==> config.mk <==
export PLATFORM = ihp-sg13g2
export DESIGN_NAME = neuron_acc_seq
export DESIGN_NICKNAME = d
export VERILOG_FILES = /design/src/rtl/neuron_pkg.sv /design/src/rtl/sm_to_tc.sv /design/src/rtl/neuron_acc_seq.sv
export SDC_FILE = /design/constraint.sdc
export NUM_CORES = 1
export LEC_CHECK = 0
export BUFFER_PORTS_ARGS = -buffer_cell sg13g2_buf_2
export CORE_MARGIN = 17
export CORE_UTILIZATION = 65
export CTS_BUF_LIST = sg13g2_buf_8
export CTS_CLUSTER_DIAMETER = 100
export CTS_CLUSTER_SIZE = 7
export DETAILED_ROUTE_END_ITERATION = 10
export PLACE_DENSITY_LB_ADDON = 0.15
export RECOVER_POWER = 25
export REMOVE_ABC_BUFFERS = 1
export SYNTH_ARGS = -nofsm -noshare
export SYNTH_HDL_FRONTEND = slang
export SYNTH_SLANG_ARGS = --single-unit
==> constraint.sdc <==
create_clock -name clk -period 6.61 [get_ports clk]
set_clock_uncertainty 0.1 [all_clocks]
set_input_delay 0.9915 -clock clk [delete_from_list [all_inputs] [get_ports clk]]
set_output_delay 0.9915 -clock clk [all_outputs]
set_load 0.03 [all_outputs]
==> src/rtl/neuron_pkg.sv <==
// Shared constants, FSM state encoding and sign-extension helper for the neuron accumulator.
// Latency: n/a (declarations only); backpressure: n/a.
package neuron_pkg;

  localparam int SM_W  = 10;
  localparam int MAG_W = 9;

  typedef enum logic [1:0] {
    IDLE  = 2'd0,
    ACCUM = 2'd1,
    DONE  = 2'd2
  } state_t;

  // Sign-extends a 10-bit two's-complement value; bits at or above acc_w are zeroed.
  function automatic logic [31:0] sm_sext(input logic [SM_W-1:0] value, input int acc_w);
    logic [31:0] r;
    r = {{(32-SM_W){value[SM_W-1]}}, value};
    for (int i = 0; i < 32; i++) begin
      if (i >= acc_w) r[i] = 1'b0;
    end
    return r;
  endfunction

endpackage

==> src/rtl/sm_to_tc.sv <==
// Converts a 10-bit sign-magnitude value to two's complement; negative zero maps to 0.
// Latency: combinational; backpressure: none.
module sm_to_tc
  import neuron_pkg::*;
(
  input  logic [SM_W-1:0] sm,
  output logic [SM_W-1:0] tc
);

  logic [MAG_W-1:0] mag;
  assign mag = sm[MAG_W-1:0];

  always_comb begin
    tc = '0;
    if (!sm[SM_W-1]) begin
      tc = {1'b0, mag};
    end else if (mag != '0) begin
      tc = {1'b1, ~mag} + SM_W'(1);
    end
  end

endmodule

==> src/rtl/neuron_acc_seq.sv <==
// Accumulates N_INPUTS sign-magnitude products into one neuron sum (NEURON_ACC_SATURATE_EN selects clamping).
// Latency: out_valid the cycle after the last input beat; N_INPUTS+1 cycles from start at minimum.
// Backpressure: in_ready only while accumulating; result and overflow held in DONE until out_ready.
module neuron_acc_seq
  import neuron_pkg::*;
#(
  parameter int N_INPUTS = 8,
  parameter int ACC_W    = 16
) (
  input  logic             clk,
  input  logic             rst_n,
  input  logic             start,
  output logic             busy,
  input  logic             in_valid,
  output logic             in_ready,
  input  logic [SM_W-1:0]  in_data,
  output logic             out_valid,
  input  logic             out_ready,
  output logic [ACC_W-1:0] out_data,
  output logic             overflow
);

  localparam int CNT_W = $clog2(N_INPUTS) + 1;
  localparam logic [CNT_W-1:0] LAST = CNT_W'(N_INPUTS - 1);

  state_t           state;
  logic [ACC_W-1:0] acc;
  logic [CNT_W-1:0] count;

  logic [SM_W-1:0]  tc_val;
  logic [ACC_W-1:0] ext;
  logic [ACC_W-1:0] sum;
  logic [ACC_W-1:0] nxt_acc;
  logic             add_ovf;
  logic             hs;

  sm_to_tc u_conv (
    .sm (in_data),
    .tc (tc_val)
  );

  assign ext     = ACC_W'(sm_sext(tc_val, ACC_W));
  assign sum     = acc + ext;
  assign add_ovf = (acc[ACC_W-1] == ext[ACC_W-1]) && (sum[ACC_W-1] != acc[ACC_W-1]);
  assign hs      = in_valid & in_ready;

`ifdef NEURON_ACC_SATURATE_EN
  localparam logic [ACC_W-1:0] ACC_MAX = {1'b0, {(ACC_W-1){1'b1}}};
  localparam logic [ACC_W-1:0] ACC_MIN = {1'b1, {(ACC_W-1){1'b0}}};
  // Both operands share a sign on overflow, so the accumulator sign picks the rail.
  assign nxt_acc = add_ovf ? (acc[ACC_W-1] ? ACC_MIN : ACC_MAX) : sum;
`else
  assign nxt_acc = sum;
`endif

  always_ff @(posedge clk or negedge rst_n) begin
    if (!rst_n) begin
      state     <= IDLE;
      acc       <= '0;
      count     <= '0;
      busy      <= 1'b0;
      in_ready  <= 1'b0;
      out_valid <= 1'b0;
      out_data  <= '0;
      overflow  <= 1'b0;
    end else begin
      case (state)
        IDLE: begin
          if (start) begin
            state    <= ACCUM;
            acc      <= '0;
            count    <= '0;
            overflow <= 1'b0;
            busy     <= 1'b1;
            in_ready <= 1'b1;
          end
        end
        ACCUM: begin
          if (hs) begin
            acc   <= nxt_acc;
            count <= count + CNT_W'(1);
            if (add_ovf) overflow <= 1'b1;
            if (count == LAST) begin
              state     <= DONE;
              in_ready  <= 1'b0;
              out_valid <= 1'b1;
              out_data  <= nxt_acc;
            end
          end
        end
        DONE: begin
          // A coincident start is dropped: the block only listens to start in IDLE.
          if (out_ready) begin
            state     <= IDLE;
            out_valid <= 1'b0;
            busy      <= 1'b0;
          end
        end
        default: begin
          state     <= IDLE;
          busy      <= 1'b0;
          in_ready  <= 1'b0;
          out_valid <= 1'b0;
        end
      endcase
    end
  end

endmodule

==> impl_metrics.sql, run 1 <==
INSERT INTO impl_metrics (metric_group, metric, value, unit) VALUES
('clocking', 'clk_transition_reported_paths', '30', 'ps'),
('clocking', 'cts_tree', 'built', ''),
('timing', 'finalHoldViolations', '0', ''),
('grt', 'grt_pass1_vias', '2659', ''),
('placed_design', 'port_buffers', '34', ''),
('yosys', 'combinational_family_with_the_most_area_after_synthesis', 'simple AND/OR/NAND/NOR gates', ''),
('worst_setup_path', 'capturing_instance_or_port_of_the_critical_path', 'out_data[15]', ''),
('timing', 'post-route-period-util', '0.519', ''),
('yosys', 'synthCells', '372', ''),
('floorplan', 'core_area', '7800', 'um^2'),
('worst_setup_path', 'critical_path_peak_fanout', '8', ''),
('grt', 'grt_max_degree', '9', ''),
('timing', 'setup_viol', '0', ''),
('yosys', 'post_synth_mux_area_share', '0.0137', ''),
('grt', 'overflow', '0', ''),
('layout', 'final_layout_size_suffix_gt1_frac', '0.0871', ''),
('timing', 'worstMarginPinSlew', '423', 'ps'),
('worst_setup_path', 'critical_path_arrival', '3360', 'ps'),
('timing', 'fanout_violations', '0', ''),
('detailed_routing', 'drt-metal2-wl', '5340', 'um'),
('yosys', 'synthesis.area_per_instance', '14.3', 'um^2'),
('worst_setup_path', 'cp-end-kind', 'flip-flop', ''),
('worst_setup_path', 'worst-setup-path-type', 'primary input to flip-flop', ''),
('floorplan', 'initial_utilization', '0.680', ''),
('yosys', 'synth_top_flop_cell', 'sg13g2_dfrbpq_1', ''),
('worst_setup_path', 'critical_path_required', '6540', 'ps'),
('clocking', 'clk_latency', '170', 'ps'),
('grt', 'gr-usage-all-layers', '0.0889', ''),
('clocking', 'clockRootBuffer', 'sg13g2_buf_8', ''),
('worst_setup_path', 'reg2reg_setup_slack', '3920', 'ps'),
('layout', 'nNetsFinal', '436', ''),
('floorplan', 'design.die.area', '15500', 'um^2'),
('yosys', 'yosys_warnings', '1', ''),
('clocking', 'cts-buffers-inserted', '9', ''),
('worst_setup_path', 'startpoint', 'in_data[1]', ''),
('timing', 'final-max-slew-violation-count', '0', ''),
('detailed_routing', 'drt_pass1_iterations', '4', ''),
('timing', 'period_minus_slack', '3430', 'ps'),
('worst_setup_path', 'launch_point_of_the_worst_reg_to_reg_path', 'acc[1]', ''),
('detailed_routing', 'route.detailed.drc', '0', ''),
('floorplan', 'rows', '23', ''),
('timing', 'grt_setup_unrepaired', 'no', ''),
('worst_setup_path', 'crit-reg2reg-capture', 'out_data[15]', ''),
('detailed_routing', 'wirelength_per_cell', '22.7', 'um'),
('layout', 'final_area', '5790', 'um^2'),
('pwr', 'power_leakage', '154', 'nW'),
('yosys', 'netlist-cell-type-count', '30', ''),
('clocking', 'cts_resized', '0', ''),
('detailed_routing', 'drt-total-wl', '9650', 'um'),
('placed_design', 'placedInstanceArea', '5560', 'um^2'),
('detailed_routing', 'final_antenna_net_count', '0', ''),
('yosys', 'synth_largest_area_cell', 'sg13g2_dfrbpq_1', ''),
('pwr', 'cellPowerDensity', '202', 'nW/um^2'),
('clocking', 'cts-hold-fix-buffers', '0', ''),
('grt', 'initial_antenna_violation_count', '0', ''),
('timing', 'total_negative_setup_slacks', '0', 'ps'),
('clocking', 'clkSinkCount', '42', ''),
('yosys', 'area_share_of_the_leading_cell_type_in_the_synthesized_netlist', '0.388', ''),
('clocking', 'cts.repair_timing.setup_buffer_count', '0', ''),
('worst_setup_path', 'timing.reg2reg.worst_path_depth', '12', ''),
('timing', 'slew_headroom', '0.831', ''),
('detailed_routing', 'via_per_inst', '6.43', ''),
('outcome', 'status', 'finished, final reports clean', ''),
('floorplan', 'chipWidth', '124', 'um'),
('yosys', 'synth_compound_area_frac', '0.222', ''),
('worst_hold_path', 'holdCritPathClass', 'flip-flop to flip-flop', ''),
('clocking', 'cts_max_level', '3', ''),
('yosys', 'post_synth_instance_area', '5310', 'um^2'),
('flow_run', 'max_cap_violations', '0', ''),
('yosys', 'synth_commonest_cells', '65 x sg13g2_o21ai_1, 48 x sg13g2_nand2_1, 42 x sg13g2_dfrbpq_1', ''),
('detailed_routing', 'detailed_routed_wire_length_on_metal4', '406', 'um');
-- cell type report --
type | instances | area, um^2
Clock buffer | 9 | 212
Clock inverter | 6 | 32.7
Fill cell | 381 | 2010
Inverter | 17 | 92.5
Multi-Input combinational cell | 290 | 2910
Sequential cell | 42 | 2060
Timing Repair Buffer | 61 | 488
-- placed cells by master (no fill, tap or decap) --
cell type / instances
sg13g2_inv_1: 23
sg13g2_xor2_1: 4
sg13g2_xnor2_1: 25
sg13g2_buf_2: 25
sg13g2_nand2_1: 48
sg13g2_nor4_1: 2
sg13g2_o21ai_1: 65
sg13g2_dfrbpq_1: 42
sg13g2_nor3_1: 15
sg13g2_nand2b_1: 12
sg13g2_a21o_1: 12
sg13g2_nor2b_1: 5
sg13g2_nand4_1: 1
sg13g2_buf_1: 36
sg13g2_a21oi_1: 18
sg13g2_or2_1: 3
sg13g2_a22oi_1: 9
sg13g2_buf_8: 9
sg13g2_or4_1: 2
sg13g2_nand3b_1: 3
sg13g2_nor3_2: 1
sg13g2_or3_1: 5
sg13g2_mux2_1: 4
sg13g2_and3_1: 2
sg13g2_nor2_1: 23
sg13g2_nand3_1: 8
sg13g2_and2_1: 9
sg13g2_a221oi_1: 12
sg13g2_nor4_2: 2
-- per-stage QoR --
stage / hold WS, ps / cells / setup slack (ps) / utilization
6_report: 177 / 425 / 3180 / 0.742
5_1_grt: 191 / 425 / 3000 / 0.742
4_1_cts: 183 / 425 / 3210 / 0.744
3_5_place_dp: 175 / 410 / 3070 / 0.713
3_3_place_gp: 171 / 410 / 3270 / 0.713
2_1_floorplan: 189 / 349 / 3670 / -
-- kinds of logic (layout without fill, tap and decap cells) --
group	Yosys count	in the layout
DFF	42	42
AOI/OAI and AO/OA	116	116
muxes	4	4
xor gates and xnor gates	29	29
buffers and inverters	40	93
and+or+nand+nor	141	141
-- registers in the layout, indices dropped and copies added, names as in the netlist --
register and count:
out_valid 1, in_ready 1, acc 16, overflow 1, state 2, out_data 16, count 4, busy 1
-- layer usage --
| metal | part of all wire | GRT usage | up-vias |
|---|---|---|---|
| Metal4 | 0.042 | 0.00493 | 0 |
| Metal5 | 0 | 0 | - |
| Metal3 | 0.40 | 0.131 | 68 |
| Metal2 | 0.55 | 0.234 | 1236 |
| Metal1 | - | - | 1429 |
-- report_power, final --
group,internal (W),total [W],switching [W]
clock network,0.000103,0.000170,0.0000677
registers,0.000488,0.000552,0.0000637
logic,0.000172,0.000446,0.000274
total,0.000762,0.00117,0.000405
-- worst min path at each step --
stage	endpoint	slack, ps	from	cells past startpoint
floorplan	count[3]	190	count[3]	2
global placement	out_data[9]	170	out_data[9]	2
detailed placement	out_data[11]	180	out_data[11]	2
CTS	out_data[11]	180	out_data[11]	2
global route	out_data[5]	190	out_data[5]	2
finish	out_data[11]	180	out_data[11]	2
-- critical path: stages --
cell	delay (ps)
sg13g2_buf_2	90
sg13g2_buf_1	150
sg13g2_nand2b_1	110
sg13g2_a221oi_1	200
sg13g2_a221oi_1	160
sg13g2_or3_1	260
sg13g2_a221oi_1	220
sg13g2_nor4_2	120
sg13g2_o21ai_1	320
sg13g2_nand4_1	320
sg13g2_mux2_1	220
sg13g2_xnor2_1	110
sg13g2_o21ai_1	100
(Power assumes the default switching activity.)
==> inputs of run 2 (changes only) <==
--- a/config.mk
+++ b/config.mk
@@ -7,7 +7,7 @@
 export LEC_CHECK = 0
 export BUFFER_PORTS_ARGS = -buffer_cell sg13g2_buf_2
 export CORE_MARGIN = 17
-export CORE_UTILIZATION = 65
+export CORE_UTILIZATION = 61
 export CTS_BUF_LIST = sg13g2_buf_8
 export CTS_CLUSTER_DIAMETER = 100
 export CTS_CLUSTER_SIZE = 7
==> constraint.sdc (replaced) <==
create_clock -name clk -period 3.3 [get_ports clk]
set_clock_uncertainty 0.1 [all_clocks]
set_input_delay 0.495 -clock clk [delete_from_list [all_inputs] [get_ports clk]]
set_output_delay 0.495 -clock clk [all_outputs]
set_load 0.03 [all_outputs]
==> impl_metrics.sql, run 2 (synthesis gave the netlist of run 1 again) <==
INSERT INTO impl_metrics (metric_group, metric, value, unit) VALUES
('timing', 'setup_viol', '0', ''),
('layout', 'most-common-layout-cells', '65 x sg13g2_o21ai_1, 48 x sg13g2_nand2_1, 42 x sg13g2_dfrbpq_1', ''),
('worst_setup_path', 'critical-path-slowest-cell', 'sg13g2_nand4_1', ''),
('timing', 'total_negative_setup_slacks', '0', 'ps'),
('timing', 'max_freq', '351', 'MHz'),
('pwr', 'clock_network_power_share', '0.145', ''),
('layout', 'biggestRegsByFlops', 'acc (16), out_data (16), count (4)', ''),
('layout', 'final_common_cell', 'sg13g2_o21ai_1', ''),
('timing', 'slew_headroom', '0.824', ''),
('timing', 'final-max-slew-violation-count', '0', ''),
('grt', 'initial_antenna_violation_count', '0', ''),
('layout', 'antenna_cells_inserted', '0', ''),
('worst_hold_path', 'holdCritPathClass', 'flip-flop to flip-flop', ''),
('layout', 'final_area', '5820', 'um^2'),
('detailed_routing', 'drt_pass1_iterations', '5', ''),
('clocking', 'cts-hold-fix-buffers', '0', ''),
('timing', 'worstMarginPinSlew', '440', 'ps'),
('timing', 'fanout_violations', '0', ''),
('clocking', 'cts_resized', '0', ''),
('worst_setup_path', 'cp-start-kind', 'primary input', ''),
('clocking', 'cts_max_level', '3', ''),
('layout', 'fin_cells', '428', ''),
('pwr', 'p_comb_frac', '0.381', ''),
('floorplan', 'design.die.area', '16200', 'um^2'),
('pwr', 'cellPowerDensity', '400', 'nW/um^2'),
('worst_setup_path', 'critical_path_peak_fanout', '7', ''),
('clocking', 'cts_tree', 'built', ''),
('layout', 'nNetsFinal', '439', ''),
('layout', 'final_layout_size_suffix_gt1_frac', '0.0911', ''),
('clocking', 'cts-buffers-inserted', '9', ''),
('timing', 'grt_setup_unrepaired', 'no', ''),
('clocking', 'clockRootBuffer', 'sg13g2_buf_8', ''),
('detailed_routing', 'final_antenna_net_count', '0', ''),
('pwr', 'worst_vdd_rail_ir_drop', '0.00362', 'V'),
('worst_setup_path', 'critical_path_arrival', '2790', 'ps'),
('placed_design', 'port_buffers', '34', ''),
('detailed_routing', 'wirelength_per_cell', '21.5', 'um'),
('pwr', 'power.sequential.fraction', '0.474', ''),
('layout', 'layout.core_utilization', '0.692', ''),
('outcome', 'status', 'finished, final reports clean', ''),
('layout', 'synth_to_layout_area_growth', '9.57', '%'),
('grt', 'gr-usage-all-layers', '0.0824', ''),
('flow_run', 'max_cap_violations', '0', ''),
('grt', 'overflow', '0', ''),
('worst_setup_path', 'critical_path_required', '3240', 'ps'),
('floorplan', 'core_area', '8400', 'um^2'),
('floorplan', 'initial_utilization', '0.631', ''),
('pwr', 'power.switching_fraction', '0.342', ''),
('grt', 'wire_length_of_the_first_global_routing_pass', '15200', 'um'),
('timing', 'finalHoldViolations', '0', ''),
('floorplan', 'tapcell.inserted', '0', ''),
('detailed_routing', 'drt-initial-drc-count', '162', ''),
('timing', 'post-route-period-util', '0.863', ''),
('timing', 'hold-worst-slack', '179', 'ps'),
('pwr', 'power_leakage', '192', 'nW'),
('pwr', 'internal_power', '0.00153', 'W'),
('worst_setup_path', 'cp-end-kind', 'flip-flop', ''),
('grt', 'grt_max_degree', '9', ''),
('layout', 'fillers', '420', ''),
('floorplan', 'die_h', '127', 'um'),
('floorplan', 'rows', '24', ''),
('clocking', 'cts.repair_timing.setup_buffer_count', '0', ''),
('floorplan', 'io_pins', '35', ''),
('detailed_routing', 'routed_via_count', '2694', ''),
('placed_design', 'placedInstanceArea', '5580', 'um^2'),
('worst_setup_path', 'worst-setup-path-type', 'primary input to flip-flop', ''),
('clocking', 'clk_path_buf_depth', '2', ''),
('placed_design', 'gp_congestion', '0.468', ''),
('detailed_routing', 'route.detailed.drc', '0', ''),
('detailed_routing', 'via_per_inst', '6.29', ''),
('worst_setup_path', 'cp_common_cell', 'sg13g2_a221oi_1', ''),
('worst_setup_path', 'critical_path.n_buffers_inverters', '2', ''),
('timing', 'period_minus_slack', '2850', 'ps'),
('detailed_routing', 'drt-total-wl', '9210', 'um'),
('clocking', 'clk_latency', '170', 'ps'),
('placed_design', 'dpl.hpwl', '7150', 'um'),
('floorplan', 'chipWidth', '127', 'um'),
('worst_setup_path', 'path_cells', 'buf_2, buf_1, nand2b_1, a221oi_1, a221oi_1, or3_1, a221oi_1, nor4_2, o21ai_1, nand4_1, mux2_1, xnor2_1, o21ai_1', ''),
('worst_setup_path', 'critical-path-top-delay-family', 'compound AO/OA/AOI/OAI gates', ''),
('pwr', 'switching_power', '0.000796', 'W'),
('clocking', 'clkSinkCount', '42', ''),
('worst_setup_path', 'timing.critical_path.slowest_cell_delay', '330', 'ps'),
('grt', 'grt_pass1_vias', '2659', ''),
('placed_design', 'place_inst', '413', ''),
('clocking', 'clk_transition_reported_paths', '30', 'ps');
[run 2: power by group through the flow]
stage	registers (W)	logic (W)	clock network, W
global placement	0.00110	0.000865	0
detailed placement	0.00111	0.000885	0
finish	0.00110	0.000887	0.000338
global route	0.00113	0.000987	0.000361
floorplan	0.00118	0.000537	0
CTS	0.00110	0.000895	0.000343
[run 2: final cells by class]
cell class	count	area (um^2)	area share
clock buffers	9	212	0.0365
clock inverters	6	32.7	0.00562
inverters	17	92.5	0.0159
multi-input cells	290	2910	0.500
flip-flops and latches	42	2060	0.354
repair buffers	64	513	0.0883
[run 2: routing by layer]
metal / GRT usage / routed length (um) / up-vias
Metal4: 0 / 337 / 0
Metal3: 0.126 / 3980 / 67
Metal1: - / - / 1432
Metal2: 0.213 / 4890 / 1195
Metal5: 0 / 0 / -
[run 2: worst paths after layout]
| path | from | end | slack, ps | depth (start not counted) |
|---|---|---|---|---|
| setup / recovery | in_data[1] | out_data[15] | 450 | 13 |
| setup reg to reg | acc[1] | out_data[15] | 640 | 12 |
| hold / removal | out_data[11] | out_data[11] | 180 | 2 |
| min in group asynchronous | rst_n | state[0] | 470 | 1 |
| hold reg to reg | out_data[11] | out_data[11] | 180 | 2 |
| max in group asynchronous | rst_n | out_data[1] | 2080 | 3 |
[run 2: through the flow]
stage                     worst slack, ps  total power, W
after floorplan                       861         0.00172
after global placement                545         0.00197
after detailed placement              340         0.00199
after CTS                             490         0.00234
after global routing                  264         0.00248
final                                 451         0.00233
[run 2: worst min-delay path, delay by kind of cell, from the launching register on]
kind / cells / cell delay (ps)
flip-flops: 1 / 170
AND/OR/NAND/NOR: 1 / 40
AO/OA/AOI/OAI: 1 / 40
==> inputs of run 3 (changes only) <==
--- a/config.mk
+++ b/config.mk
@@ -7,7 +7,7 @@
 export LEC_CHECK = 0
 export BUFFER_PORTS_ARGS = -buffer_cell sg13g2_buf_2
 export CORE_MARGIN = 17
-export CORE_UTILIZATION = 61
+export CORE_UTILIZATION = 50
 export CTS_BUF_LIST = sg13g2_buf_8
 export CTS_CLUSTER_DIAMETER = 100
 export CTS_CLUSTER_SIZE = 7
==> impl_metrics.sql, run 3 (synthesis gave the netlist of run 1 again) <==
INSERT INTO impl_metrics (metric_group, metric, value, unit) VALUES
('outcome', 'status', 'finished, final reports clean', ''),
('placed_design', 'gp_congestion', '0.470', ''),
('pwr', 'worst_vdd_rail_ir_drop', '0.00699', 'V'),
('timing', 'total_negative_setup_slacks', '0', 'ps'),
('timing', 'period_minus_slack', '2740', 'ps'),
('floorplan', 'initial_utilization', '0.526', ''),
('floorplan', 'tapcell.inserted', '0', ''),
('worst_hold_path', 'holdCritStartpoint', 'out_data[10]', ''),
('detailed_routing', 'wirelength_per_cell', '21.9', 'um'),
('worst_setup_path', 'startpoint', 'in_data[1]', ''),
('grt', 'metal3_usage', '0.115', ''),
('layout', 'synth_to_layout_area_growth', '9.37', '%'),
('clocking', 'clockRootBuffer', 'sg13g2_buf_8', ''),
('flow_run', 'max_cap_violations', '0', ''),
('pwr', 'cellPowerDensity', '401', 'nW/um^2'),
('timing', 'final-max-slew-violation-count', '0', ''),
('grt', 'gr-usage-all-layers', '0.0700', ''),
('layout', 'antenna_cells_inserted', '0', ''),
('floorplan', 'chipWidth', '137', 'um'),
('floorplan', 'rows', '26', ''),
('floorplan', 'die_h', '137', 'um'),
('placed_design', 'port_buffers', '34', ''),
('layout', 'most-common-layout-cells', '65 x sg13g2_o21ai_1, 48 x sg13g2_nand2_1, 42 x sg13g2_dfrbpq_1', ''),
('worst_setup_path', 'reg2reg_setup_slack', '760', 'ps'),
('clocking', 'cts_max_level', '3', ''),
('pwr', 'power.switching_fraction', '0.342', ''),
('layout', 'layout.core_utilization', '0.575', ''),
('floorplan', 'design.die.area', '18800', 'um^2'),
('timing', 'max_freq', '365', 'MHz'),
('grt', 'gr-usage-metal2', '0.172', ''),
('timing', 'finalHoldViolations', '0', ''),
('grt', 'grt_max_usage_layer', 'Metal2', ''),
('worst_setup_path', 'critical_path_arrival', '2690', 'ps'),
('layout', 'sequential_cell_area', '2060', 'um^2'),
('worst_setup_path', 'timing.reg2reg.worst_path_depth', '12', ''),
('grt', 'globalRoutemetal4Util', '0', ''),
('layout', 'biggestRegsByFlops', 'acc (16), out_data (16), count (4)', ''),
('worst_setup_path', 'critical_path_peak_fanout', '7', ''),
('layout', 'multi_input_comb_area', '2910', 'um^2'),
('pwr', 'switching_power', '0.000796', 'W'),
('detailed_routing', 'via_per_inst', '6.21', ''),
('detailed_routing', 'drt_pass1_iterations', '4', ''),
('timing', 'fanout_violations', '0', ''),
('clocking', 'clk_latency', '170', 'ps'),
('pwr', 'clock_network_power_share', '0.146', ''),
('timing', 'post-route-period-util', '0.830', ''),
('clocking', 'cts_resized', '0', ''),
('detailed_routing', 'drt-initial-drc-count', '130', ''),
('timing', 'worstMarginPinSlew', '416', 'ps'),
('grt', 'grt_max_degree', '9', ''),
('grt', 'wire_length_of_the_first_global_routing_pass', '15600', 'um'),
('floorplan', 'io_pins', '35', ''),
('worst_hold_path', 'hold-path-endpoint', 'out_data[10]', ''),
('grt', 'grt_pass1_vias', '2759', ''),
('clocking', 'clk_transition_reported_paths', '30', 'ps'),
('clocking', 'clk_path_buf_depth', '2', ''),
('clocking', 'cts-hold-fix-buffers', '0', ''),
('clocking', 'cts_tree', 'built', ''),
('grt', 'initial_antenna_violation_count', '0', ''),
('pwr', 'p_comb_frac', '0.382', ''),
('clocking', 'clkSinkCount', '42', ''),
('placed_design', 'dpl.hpwl', '7210', 'um'),
('clocking', 'cts.repair_timing.setup_buffer_count', '0', ''),
('worst_setup_path', 'cp-end-kind', 'flip-flop', ''),
('grt', 'overflow', '0', ''),
('timing', 'setup_viol', '0', ''),
('layout', 'final_layout_size_suffix_gt1_frac', '0.0962', ''),
('floorplan', 'core_area', '10100', 'um^2'),
('timing', 'slew_headroom', '0.834', ''),
('pwr', 'internal_power', '0.00153', 'W'),
('worst_setup_path', 'worst-setup-path-type', 'primary input to flip-flop', ''),
('worst_hold_path', 'holdCritPathClass', 'flip-flop to flip-flop', ''),
('detailed_routing', 'route.detailed.drc', '0', ''),
('worst_setup_path', 'launch_point_of_the_worst_reg_to_reg_path', 'acc[1]', ''),
('detailed_routing', 'routed_via_count', '2644', ''),
('detailed_routing', 'drt-total-wl', '9310', 'um'),
('layout', 'fillers', '581', ''),
('layout', 'final_common_cell', 'sg13g2_o21ai_1', ''),
('worst_setup_path', 'crit-reg2reg-capture', 'acc[15]', ''),
('worst_hold_path', 'min_path_cells', '2', ''),
('layout', 'nNetsFinal', '437', ''),
('detailed_routing', 'final_antenna_net_count', '0', ''),
('worst_setup_path', 'cp-start-kind', 'primary input', ''),
('pwr', 'power_leakage', '293', 'nW'),
('worst_setup_path', 'critical_path_required', '3250', 'ps'),
('clocking', 'cts-buffers-inserted', '9', ''),
('timing', 'grt_setup_unrepaired', 'no', ''),
('pwr', 'power.sequential.fraction', '0.472', '');
-- run 3: metal layers --
layer | share of wire | wire length [um]
Metal5 | 0 | 0
Metal4 | 0.019 | 175
Metal3 | 0.44 | 4140
Metal2 | 0.54 | 5000
-- run 3: power groups by stage --
stage	clock network (W)	registers (W)	logic, W
3_3_place_gp	0	0.00110	0.000878
4_1_cts	0.000346	0.00110	0.000898
2_1_floorplan	0	0.00118	0.000537
3_5_place_dp	0	0.00111	0.000891
6_report	0.000339	0.00110	0.000889
5_1_grt	0.000365	0.00112	0.000999
-- run 3: final cells by class --
cell class	count	area share
clock inverter	6	0.00563
timing repair buffer	62	0.0866
multi-input combinational	290	0.501
sequential	42	0.354
inverter	17	0.0159
clock buffer	9	0.0366
-- run 3: metrics by stage --
stage	hold slack [ps]	instances	worst slack, ps	instance area, um^2	total power (W)
after floorplan	189	349	861	5060	0.00172
after global placement	170	411	525	5570	0.00198
after detailed placement	176	411	392	5570	0.00200
after CTS	184	426	583	5820	0.00234
after global routing	201	426	287	5800	0.00249
final	180	426	560	5800	0.00233
-- run 3: worst max-delay path by stage --
stage	end	slack (ps)	cells after the start
after floorplan	out_data[15]	860	11
after global placement	out_data[15]	530	13
after detailed placement	acc[15]	390	13
after CTS	acc[15]	580	13
after global routing	acc[15]	290	13
final	acc[15]	560	13
-- run 3: worst max-delay path, cell delays in order --
cell,delay [ps]
sg13g2_buf_2,80
sg13g2_buf_1,120
sg13g2_nand2b_1,100
sg13g2_a221oi_1,190
sg13g2_a221oi_1,150
sg13g2_or3_1,250
sg13g2_a221oi_1,210
sg13g2_nor4_2,110
sg13g2_o21ai_1,310
sg13g2_nand4_1,290
sg13g2_mux2_1,210
sg13g2_or3_1,140
sg13g2_o21ai_1,30
